`config.mk`:
```
export PLATFORM = ihp-sg13g2
export DESIGN_NAME = uart_rx_fsm_flat
export DESIGN_NICKNAME = d
export VERILOG_FILES = /design/src/rtl/uart_rx_fsm_pkg.sv /design/src/rtl/uart_rx_fsm_if.sv /design/src/rtl/uart_rx_fsm_edge_bit_counter.sv /design/src/rtl/uart_rx_fsm.sv /design/src/flat_wrapper.sv
export SDC_FILE = /design/constraint.sdc
export NUM_CORES = 1
export LEC_CHECK = 0
export BUFFER_PORTS_ARGS = -buffer_cell sg13g2_buf_4
export CAP_MARGIN = 20
export CORE_AREA = 18 18 100 103
export DETAILED_ROUTE_END_ITERATION = 12
export DIE_AREA = 0 0 118 121
export SKIP_CTS_REPAIR_TIMING = 1
export SYNTH_ARGS = -nofsm -noshare
export SYNTH_HDL_FRONTEND = slang
export SYNTH_SLANG_ARGS = --single-unit
```
`constraint.sdc`:
```
create_clock -name CLK -period 1.54 [get_ports CLK]
set_input_delay 0.154 -clock CLK [delete_from_list [all_inputs] [get_ports CLK]]
set_output_delay 0.154 -clock CLK [all_outputs]
set_load 0.01 [all_outputs]
```
`src/rtl/uart_rx_fsm_pkg.sv`:
```
// Shared definitions for the UART RX frame controller: frame geometry,
// counter widths, FSM state encoding and the prescale clamp helper.
package uart_rx_fsm_pkg;

    localparam int unsigned DATA_WIDTH     = 8;
    localparam int unsigned PRESCALE_WIDTH = 6;
    localparam int unsigned BIT_CNT_WIDTH  = 4;
    localparam int unsigned PRESCALE_MIN   = 8;

    typedef enum logic [2:0] {
        IDLE   = 3'd0,
        START  = 3'd1,
        DATA   = 3'd2,
        PARITY = 3'd3,
        STOP   = 3'd4
    } rx_state_e;

    // Ratios below the minimum cannot place the check edge inside the bit.
    function automatic logic [PRESCALE_WIDTH-1:0] clamp_prescale(input logic [PRESCALE_WIDTH-1:0] p);
        return (p < PRESCALE_WIDTH'(PRESCALE_MIN)) ? PRESCALE_WIDTH'(PRESCALE_MIN) : p;
    endfunction

endpackage

```
`src/rtl/uart_rx_fsm_if.sv`:
```
// Bundle between the RX frame controller and the RX datapath.
//   Line/config : RX_IN, Prescale, PAR_EN
//   Checker flags: strt_glitch, par_err, stp_err
//   Controls    : dat_samp_en, edge_cnt, bit_cnt, strt/par/stp_chk_en, deser_en
//   Results     : data_valid, frame_err
// master = frame controller, slave = datapath side.
interface uart_rx_fsm_if;
    import uart_rx_fsm_pkg::*;

    logic                      RX_IN;
    logic [PRESCALE_WIDTH-1:0] Prescale;
    logic                      PAR_EN;
    logic                      strt_glitch;
    logic                      par_err;
    logic                      stp_err;
    logic                      dat_samp_en;
    logic [PRESCALE_WIDTH-1:0] edge_cnt;
    logic [BIT_CNT_WIDTH-1:0]  bit_cnt;
    logic                      strt_chk_en;
    logic                      par_chk_en;
    logic                      stp_chk_en;
    logic                      deser_en;
    logic                      data_valid;
    logic                      frame_err;

    modport master (
        input  RX_IN, Prescale, PAR_EN, strt_glitch, par_err, stp_err,
        output dat_samp_en, edge_cnt, bit_cnt, strt_chk_en, par_chk_en,
               stp_chk_en, deser_en, data_valid, frame_err
    );

    modport slave (
        output RX_IN, Prescale, PAR_EN, strt_glitch, par_err, stp_err,
        input  dat_samp_en, edge_cnt, bit_cnt, strt_chk_en, par_chk_en,
               stp_chk_en, deser_en, data_valid, frame_err
    );

endinterface

```
`src/rtl/uart_rx_fsm_edge_bit_counter.sv`:
```
// Oversample edge counter and frame bit counter.
//   CLK, RST : clock, synchronous active-high reset
//   enable   : count edges (frame in progress)
//   clear    : force both counters to 0 on the next edge
//   presc_q  : latched oversampling ratio for this frame
//   edge_cnt : 0..presc_q-1 within the current bit
//   bit_cnt  : bit index within the frame
//   wrap     : high on the last edge of a bit
module uart_rx_fsm_edge_bit_counter
    import uart_rx_fsm_pkg::*;
(
    input  logic                      CLK,
    input  logic                      RST,
    input  logic                      enable,
    input  logic                      clear,
    input  logic [PRESCALE_WIDTH-1:0] presc_q,
    output logic [PRESCALE_WIDTH-1:0] edge_cnt,
    output logic [BIT_CNT_WIDTH-1:0]  bit_cnt,
    output logic                      wrap
);

    logic [PRESCALE_WIDTH-1:0] last;

    assign last = presc_q - PRESCALE_WIDTH'(1);
    assign wrap = enable && (edge_cnt == last);

    // Edge count wraps last->0 and advances the bit index on the wrap.
    always_ff @(posedge CLK) begin
        if (RST || clear) begin
            edge_cnt <= '0;
            bit_cnt  <= '0;
        end else if (wrap) begin
            edge_cnt <= '0;
            bit_cnt  <= bit_cnt + BIT_CNT_WIDTH'(1);
        end else if (enable) begin
            edge_cnt <= edge_cnt + PRESCALE_WIDTH'(1);
        end
    end

endmodule

```
`src/rtl/uart_rx_fsm.sv`:
```
// UART RX frame controller: detects the start edge, sequences
// START/DATA/PARITY/STOP, strobes the datapath checkers and reports
// each frame with a one-cycle data_valid or frame_err.
//   CLK, RST : clock, synchronous active-high reset
//   bus      : uart_rx_fsm_if.master (line, config, checker flags, controls)
module uart_rx_fsm
    import uart_rx_fsm_pkg::*;
(
    input  logic          CLK,
    input  logic          RST,
    uart_rx_fsm_if.master bus
);

    rx_state_e                 state;
    logic [PRESCALE_WIDTH-1:0] presc_q;
    logic [PRESCALE_WIDTH-1:0] chk;
    logic [PRESCALE_WIDTH-1:0] edge_cnt;
    logic [BIT_CNT_WIDTH-1:0]  bit_cnt;
    logic                      perr_q;
    logic                      data_valid_q;
    logic                      frame_err_q;
    logic                      wrap;
    logic                      enable;
    logic                      clear;
    logic                      at_chk;

    // Sampled bit is valid two edges past mid-bit.
    assign chk    = (presc_q >> 1) + PRESCALE_WIDTH'(2);
    assign at_chk = (edge_cnt == chk);
    assign enable = (state != IDLE);
    // Counters read 0 throughout IDLE, including the first IDLE cycle.
    assign clear  = (state == IDLE)
                 || (wrap && (((state == START) && bus.strt_glitch) || (state == STOP)));

    uart_rx_fsm_edge_bit_counter u_cnt (
        .CLK      (CLK),
        .RST      (RST),
        .enable   (enable),
        .clear    (clear),
        .presc_q  (presc_q),
        .edge_cnt (edge_cnt),
        .bit_cnt  (bit_cnt),
        .wrap     (wrap)
    );

    // Frame sequencing; checker flags are only consulted on the wrap edge.
    always_ff @(posedge CLK) begin
        if (RST) begin
            state        <= IDLE;
            presc_q      <= PRESCALE_WIDTH'(PRESCALE_MIN);
            perr_q       <= 1'b0;
            data_valid_q <= 1'b0;
            frame_err_q  <= 1'b0;
        end else begin
            data_valid_q <= 1'b0;
            frame_err_q  <= 1'b0;
            case (state)
                IDLE: begin
                    if (!bus.RX_IN) begin
                        state   <= START;
                        presc_q <= clamp_prescale(bus.Prescale);
                        perr_q  <= 1'b0;
                    end
                end
                START: begin
                    if (wrap) state <= bus.strt_glitch ? IDLE : DATA;
                end
                DATA: begin
                    if (wrap && (bit_cnt == BIT_CNT_WIDTH'(DATA_WIDTH)))
                        state <= bus.PAR_EN ? PARITY : STOP;
                end
                PARITY: begin
                    if (wrap) begin
                        perr_q <= bus.par_err;
                        state  <= STOP;
                    end
                end
                STOP: begin
                    if (wrap) begin
                        if (!perr_q && !bus.stp_err) data_valid_q <= 1'b1;
                        else                         frame_err_q  <= 1'b1;
                        state <= IDLE;
                    end
                end
                default: state <= IDLE;
            endcase
        end
    end

    assign bus.dat_samp_en = (state != IDLE);
    assign bus.edge_cnt    = edge_cnt;
    assign bus.bit_cnt     = bit_cnt;
    assign bus.strt_chk_en = (state == START)  && at_chk;
    assign bus.deser_en    = (state == DATA)   && at_chk;
    assign bus.par_chk_en  = (state == PARITY) && at_chk;
    assign bus.stp_chk_en  = (state == STOP)   && at_chk;
    assign bus.data_valid  = data_valid_q;
    assign bus.frame_err   = frame_err_q;

endmodule
```
`src/flat_wrapper.sv`:
```
// flat-port wrapper written by rule: the top's interface ports become plain ports
module uart_rx_fsm_flat import uart_rx_fsm_pkg::*;
  (CLK, RST, bus_RX_IN, bus_Prescale, bus_PAR_EN, bus_strt_glitch, bus_par_err, bus_stp_err, bus_dat_samp_en, bus_edge_cnt, bus_bit_cnt, bus_strt_chk_en, bus_par_chk_en, bus_stp_chk_en, bus_deser_en, bus_data_valid, bus_frame_err);
  uart_rx_fsm_if bus_i ();
  input  logic CLK;
  input  logic RST;
  input wire logic [$bits(bus_i.RX_IN)-1:0] bus_RX_IN;
  input wire logic [$bits(bus_i.Prescale)-1:0] bus_Prescale;
  input wire logic [$bits(bus_i.PAR_EN)-1:0] bus_PAR_EN;
  input wire logic [$bits(bus_i.strt_glitch)-1:0] bus_strt_glitch;
  input wire logic [$bits(bus_i.par_err)-1:0] bus_par_err;
  input wire logic [$bits(bus_i.stp_err)-1:0] bus_stp_err;
  output wire logic [$bits(bus_i.dat_samp_en)-1:0] bus_dat_samp_en;
  output wire logic [$bits(bus_i.edge_cnt)-1:0] bus_edge_cnt;
  output wire logic [$bits(bus_i.bit_cnt)-1:0] bus_bit_cnt;
  output wire logic [$bits(bus_i.strt_chk_en)-1:0] bus_strt_chk_en;
  output wire logic [$bits(bus_i.par_chk_en)-1:0] bus_par_chk_en;
  output wire logic [$bits(bus_i.stp_chk_en)-1:0] bus_stp_chk_en;
  output wire logic [$bits(bus_i.deser_en)-1:0] bus_deser_en;
  output wire logic [$bits(bus_i.data_valid)-1:0] bus_data_valid;
  output wire logic [$bits(bus_i.frame_err)-1:0] bus_frame_err;
  assign bus_i.RX_IN = bus_RX_IN;
  assign bus_i.Prescale = bus_Prescale;
  assign bus_i.PAR_EN = bus_PAR_EN;
  assign bus_i.strt_glitch = bus_strt_glitch;
  assign bus_i.par_err = bus_par_err;
  assign bus_i.stp_err = bus_stp_err;
  assign bus_dat_samp_en = bus_i.dat_samp_en;
  assign bus_edge_cnt = bus_i.edge_cnt;
  assign bus_bit_cnt = bus_i.bit_cnt;
  assign bus_strt_chk_en = bus_i.strt_chk_en;
  assign bus_par_chk_en = bus_i.par_chk_en;
  assign bus_stp_chk_en = bus_i.stp_chk_en;
  assign bus_deser_en = bus_i.deser_en;
  assign bus_data_valid = bus_i.data_valid;
  assign bus_frame_err = bus_i.frame_err;
  uart_rx_fsm u_core (.CLK(CLK), .RST(RST), .bus(bus_i));
endmodule
```
==> results of run 1 <==
-- kinds of logic after synthesis --
group | synth area share, %
AO/OA/AOI/OAI | 8.77
XOR/XNOR | 8.49
buffers and inverters | 5.31
flip-flops | 42.0
multiplexers | 1.42
other | 0.283
AND/OR/NAND/NOR | 33.7
-- worst paths after layout --
| path | start | to | cells past startpoint |
|---|---|---|---|
| min | bus_stp_err | u_core.bus.data_valid | 2 |
| min reg2reg | u_core.perr_q | u_core.bus.data_valid | 1 |
| max reg2reg | u_core.presc_q[0] | u_core.perr_q | 8 |
| max | u_core.presc_q[3] | bus_stp_chk_en | 9 |
-- final cells by class --
class / count / area share, %
multi-input cells: 133 / 41.1
flip-flops and latches: 22 / 32.0
repair buffers: 52 / 18.0
tie cells: 22 / 4.70
clock buffers: 5 / 2.13
inverters: 11 / 1.76
clock inverters: 2 / 0.320
-- metal layers --
layer,vias to the layer above,share of wire (%)
Metal4,0,0.94
Metal5,-,0
Metal2,523,59
Metal3,14,40
Metal1,735,-
-- critical path, cell delays in order, from the launching register on --
cell      delay (ps)
dfrbpq_2         220
and3_1           150
xor2_1           120
a21oi_1           80
o21ai_1          110
nand4_1          100
buf_2            120
buf_2             90
nor2_2            60
buf_4            100
-- where the power goes --
| group | switching (mW) | internal [mW] |
|---|---|---|
| Combinational | 0.0861 | 0.0836 |
| Clock | 0.133 | 0.124 |
| Sequential | 0.0128 | 0.792 |
-- layout by cell type, fill, tap and decap left out, types with 9 or more instances in the layout --
master    count
nand2_1      15
nand2b_1     10
buf_1        17
nor3_1        9
tiehi        22
a21oi_1      10
inv_1        13
nor2_1       17
dfrbpq_1     17
buf_4        34
-- sequential cells by signal, indices dropped and copies added (netlist names) --
signal,count
u_core.state,3
u_core.bus.frame_err,1
u_core.presc_q,6
u_core.perr_q,1
u_core.u_cnt.edge_cnt,6
u_core.u_cnt.bit_cnt,4
u_core.bus.data_valid,1
-- through the flow --
stage | area, µm² | instances | util, %
2_1_floorplan | 2720 | 194 | -
3_3_place_gp | 3160 | 230 | 46.5
3_5_place_dp | 3160 | 230 | 46.5
4_1_cts | 3240 | 237 | 47.7
5_1_grt | 3400 | 247 | 50.1
6_report | 3400 | 247 | 50.1
==> flow_metrics.tcl, run 1 <==
set metrics [dict create \
    status "completed" \
    ys_seq_area_share_pct 42.0 \
    numCtsBuffers 5 \
    start_kind "register" \
    use_metal2_pct 13.0 \
    cts_tree "built" \
    rsz0062_at_grt "yes" \
    clk_pin_slew_ps 40 \
    holdWs_ps 89.9 \
    multi_input_area_um2 1400 \
    clock-sinks 22 \
    drc 0 \
    die_h_um 121 \
    fillers 427 \
    clock_latency_ps 200 \
    diodes 0 \
    fanout_violations 0 \
    p_leak_nw 223 \
    syn-instance-count 173 \
    final_layout_size_suffix_gt1_share_pct 23.9 \
    grt_use_metal4_pct 0 \
    path_class "register to output pin" \
    gp_congestion 0.484 \
    grt_pass1_wl_um 7570 \
    syn_area_um2 2560 \
    busiest_layer "Metal2" \
    crit_path_max_fanout 7 \
    tap_cells 0 \
    area.growth.synth_to_final_pct 32.6 \
    vias 1272 \
    synth_top_area_share_pct 42.0 \
    ys_seq_elements 22 \
    first_pass_iters 4 \
    cts.path.max_buffers 2 \
    antenna_found_initial 0 \
    synth_common_cells "22 x dfrbpq_1, 19 x nor2_1, 15 x nand2_1, 11 x inv_1, 11 x nor3_1" \
    power_density_nw_per_um2 362 \
    crit_arrival_ps 1340 \
    period_needed_ps 1490 \
    wl_metal4_um 45 \
    row_count 22 \
    synth_cell_type_count 34 \
    setup-tns-final_ps 0 \
    die-area_um2 14300 \
    wl_per_cell_um 19.4 \
    place_ws_ps -8.42 \
    wl_metal3_um 1900 \
    seqCellArea_um2 1090 \
    wl_um 4800 \
    vdd_drop_max_mv 6.53 \
    wl_metal2_um 2850 \
    max_freq_ghz 0.671 \
    setup_viol 0 \
    ant_nets 0 \
    grt-ovfl-total 0 \
    synth.most_common_cell "dfrbpq_1" \
    start_util_pct 37.8 \
    relSlewSlack_pct 89.3 \
    place.port_buffers 29 \
    worst_pin_slew_ps 268 \
    first_global_vias 1289 \
    fin_ws_ps 50.0 \
    grt_use_total_pct 4.79 \
    hold_class "primary input to register" \
    drv_cap 0 \
    metal3_usage_pct 7.01 \
    synth_flop_cell "dfrbpq_1" \
    hpwl_um 3590 \
    skew_ps 1.62 \
    synth_top_area_cell "dfrbpq_1" \
    endpoint_kind "output pin" \
    root_buffer "buf_4" \
    vias_per_cell 5.15 \
    period_share_pct 96.8 \
    fin_nets 260 \
    synthTopCellsByArea "dfrbpq_1 42%, nor2_1 5.4%, xnor2_1 4.5%, nand2_1 4.2%, xor2_1 4.0%" \
    maxSlewViolCount 0 \
    reg2reg_slack_ps 90 \
    crit_required_ps 1390 \
    die_w_um 118 \
    first_iter_violations 75 \
    htree_levels 2 \
    grt_max_degree 9 \
    p_total_mw 1.23 \
    synth_area_per_cell_um2 14.8 \
    finalHoldViolCount 0 \
    yosys_warnings 1 \
    boundaryPins 30 \
    core_area_um2 6790 \
]
Note: power is estimated with default switching activity, not from simulation.
==> run 2: changes to the inputs <==
--- a/config.mk
+++ b/config.mk
@@ -5,11 +5,12 @@
 export SDC_FILE = /design/constraint.sdc
 export NUM_CORES = 1
 export LEC_CHECK = 0
+export ABC_AREA = 1
 export BUFFER_PORTS_ARGS = -buffer_cell sg13g2_buf_4
 export CAP_MARGIN = 20
-export CORE_AREA = 18 18 100 103
+export CORE_AREA = 18 18 99 102
 export DETAILED_ROUTE_END_ITERATION = 12
-export DIE_AREA = 0 0 118 121
+export DIE_AREA = 0 0 117 120
 export SKIP_CTS_REPAIR_TIMING = 1
 export SYNTH_ARGS = -nofsm -noshare
 export SYNTH_HDL_FRONTEND = slang
==> run 2 against run 1 <==
Cell area fell by 5.5%. Non-clock buffer count fell by 15. Highest routed layer unchanged. Critical path depth fell by 1. Global-route usage shrank 0.17 points. Worst hold slack better by 17 ps. Die area fell by 1.7%. Critical endpoint is now bus_par_chk_en. Clock skew rose by 3.2 ps. Core utilization increased by 0.063 points. Worst setup slack improved by 76 ps. First-iteration DRC count increased by 9.3%. Maximum frequency up 5.4%.
==> flow_metrics.tcl, run 2 <==
set metrics [dict create \
    status "completed" \
    grt_max_degree 9 \
    syn-instance-count 189 \
    boundaryPins 30 \
    finalHoldViolCount 0 \
    die-area_um2 14000 \
    path_buf_inv 3 \
    path_class "register to output pin" \
    max_freq_ghz 0.707 \
    syn_area_um2 2500 \
    wl_per_cell_um 17.6 \
    core_area_um2 6400 \
    start_kind "register" \
    synthTopCellsByArea "dfrbpq_1 43%, nand2_1 9.3%, nor2_1 7.0%, nand3_1 6.2%, xnor2_1 5.8%" \
    tap_cells 0 \
    worstReg2RegStart "u_core.presc_q[1]" \
    hpwl_um 3620 \
    fin_nets 266 \
    worst_pin_slew_ps 235 \
    p_total_mw 1.94 \
    crit_family "buffers and inverters" \
    first_pass_iters 4 \
    die_w_um 117 \
    reg2reg_to "u_core.u_cnt.bit_cnt[2]" \
    start_util_pct 39.0 \
    die_h_um 120 \
    crit_top_cell "buf_4" \
    crit_arrival_ps 1260 \
    layout_common_cells "35 x buf_4, 32 x nand2_1, 27 x inv_1" \
    reg2reg_slack_ps 180 \
    vdd_drop_max_mv 9.99 \
    ys_seq_elements 22 \
    clk_pin_slew_ps 40 \
    drc 0 \
    htree_levels 2 \
    ant_nets 0 \
    first_iter_violations 82 \
    fanout_violations 0 \
    synth_cell_type_count 23 \
    maxSlewViolCount 0 \
    area.growth.synth_to_final_pct 28.6 \
    crit_path_max_fanout 5 \
    cts_tree "built" \
    diodes 0 \
    clock-sinks 22 \
    hold_path_end "u_core.presc_q[1]" \
    root_buffer "buf_4" \
    grt-ovfl-total 0 \
    gp_congestion 0.474 \
    relSlewSlack_pct 90.6 \
    antenna_found_initial 0 \
    period_needed_ps 1410 \
    synth_top_area_cell "dfrbpq_1" \
    numCtsBuffers 5 \
    clock_latency_ps 190 \
    crit_slowest_cell "dfrbpq_1" \
    vias_per_cell 4.95 \
    top_regs "u_core.presc_q (6), u_core.u_cnt.edge_cnt (6), u_core.u_cnt.bit_cnt (4)" \
    row_count 21 \
    synth_flop_cell "dfrbpq_1" \
    synth_common_cells "32 x nand2_1, 25 x inv_1, 24 x nor2_1, 22 x dfrbpq_1, 17 x nand3_1" \
    slowest_delay_ps 250 \
    first_global_vias 1300 \
    synth_area_per_cell_um2 13.2 \
    hold_path.startpoint "RST" \
    grt_pass1_wl_um 7210 \
    skew_ps 4.87 \
    wl_um 4450 \
    power_density_nw_per_um2 603 \
    ys_seq_area_share_pct 43.2 \
    yosys_warnings 1 \
    cts.path.max_buffers 2 \
    endpoint_kind "output pin" \
    p_leak_nw 211 \
    place.port_buffers 29 \
    reg2reg_depth 10 \
    path_cells "nand3_1 > buf_1 > a21oi_1 > a21o_1 > nand4_1 > buf_4 > nor2_1 > buf_4" \
    final_common_cell "buf_4" \
    drv_cap 0 \
    grt_use_total_pct 4.62 \
    hold_path_depth 2 \
    period_share_pct 91.8 \
    synth_top_area_share_pct 43.2 \
    synth.most_common_cell "nand2_1" \
    setup_viol 0 \
    hold_class "primary input to register" \
    final_cell_count_no_fill 253 \
    vias 1253 \
    final_layout_size_suffix_gt1_share_pct 19.4 \
    placed_cells 240 \
    crit_required_ps 1390 \
]
run 2: changes by cell type after synthesis, moves of 3 or more:
cell,previous run,this run
nor4_1,6,1
a21oi_1,10,15
nand2_2,1,5
nand2b_1,10,3
xor2_1,7,1
nor2_1,19,24
or2_1,3,0
nand2_1,15,32
nor2_2,0,5
inv_1,11,25
nor3_1,11,8
and2_1,3,0
nand3_1,7,17
run 2: per-layer routing:
metal | vias to the layer above | track usage, % | wire length (µm)
Metal3 | 16 | 7.49 | 1980
Metal5 | - | 0 | 0
Metal4 | 0 | 0 | 86
Metal2 | 509 | 11.6 | 2380
Metal1 | 728 | - | -
run 2: kinds of logic (layout without fill, tap and decap cells):
logic type | count (synthesis) | in the layout | synth area share, %
buffers and inverters | 27 | 70 | 6.10
XOR/XNOR | 11 | 11 | 6.40
flip-flops | 22 | 22 | 43.2
AND/OR/NAND/NOR | 104 | 104 | 35.1
other | 1 | 22 | 0.291
AO/OA/AOI/OAI | 24 | 24 | 8.94
run 2: worst max-delay path by stage:
stage                           start         endpoint  slack, ps  cells after the start
global route        u_core.presc_q[3]   bus_par_chk_en        -20                      8
detailed placement  u_core.presc_q[1]  u_core.state[0]        170                     13
floorplan           u_core.presc_q[1]  u_core.state[0]        330                     13
finish              u_core.presc_q[3]   bus_par_chk_en        130                      8
CTS                 u_core.presc_q[2]   bus_par_chk_en        -30                      6
global placement    u_core.presc_q[1]  u_core.state[0]        190                     13
run 2: area by class of cell:
| type | instances | area, µm² |
|---|---|---|
| tie cells | 22 | 160 |
| fillers | 404 | 3190 |
| multi-input cells | 139 | 1260 |
| repair buffers | 37 | 486 |
| inverters | 26 | 143 |
| clock inverters | 2 | 10.9 |
| clock buffers | 5 | 72.6 |
| flip-flops and latches | 22 | 1080 |
run 2: worst reg2reg max path, stage by stage, from the launching register on:
cell and delay (ps):
dfrbpq_1 230, nor2_2 110, nand3_1 160, xnor2_1 100, nand3_1 100, nor2_2 150, buf_1 120, nand2_1 60
nor2_1 90, o21ai_1 70, nor2_1 50
run 2: report_power, final:
group	internal, mW	switching [mW]
combinational	0.293	0.414
clock	0.124	0.127
sequential	0.907	0.0713
total	1.32	0.613
run 2: per-stage QoR:
stage	util (%)	setup WS [ps]	area (µm²)	hold WS [ps]	setup TNS (ps)
2_1_floorplan	-	326	2650	207	0
3_3_place_gp	48.0	190	3080	294	0
3_5_place_dp	48.0	172	3080	289	0
4_1_cts	49.3	-27.7	3160	103	-34.0
5_1_grt	50.2	-15.6	3210	98.0	-15.6
6_report	50.2	126	3210	107	0
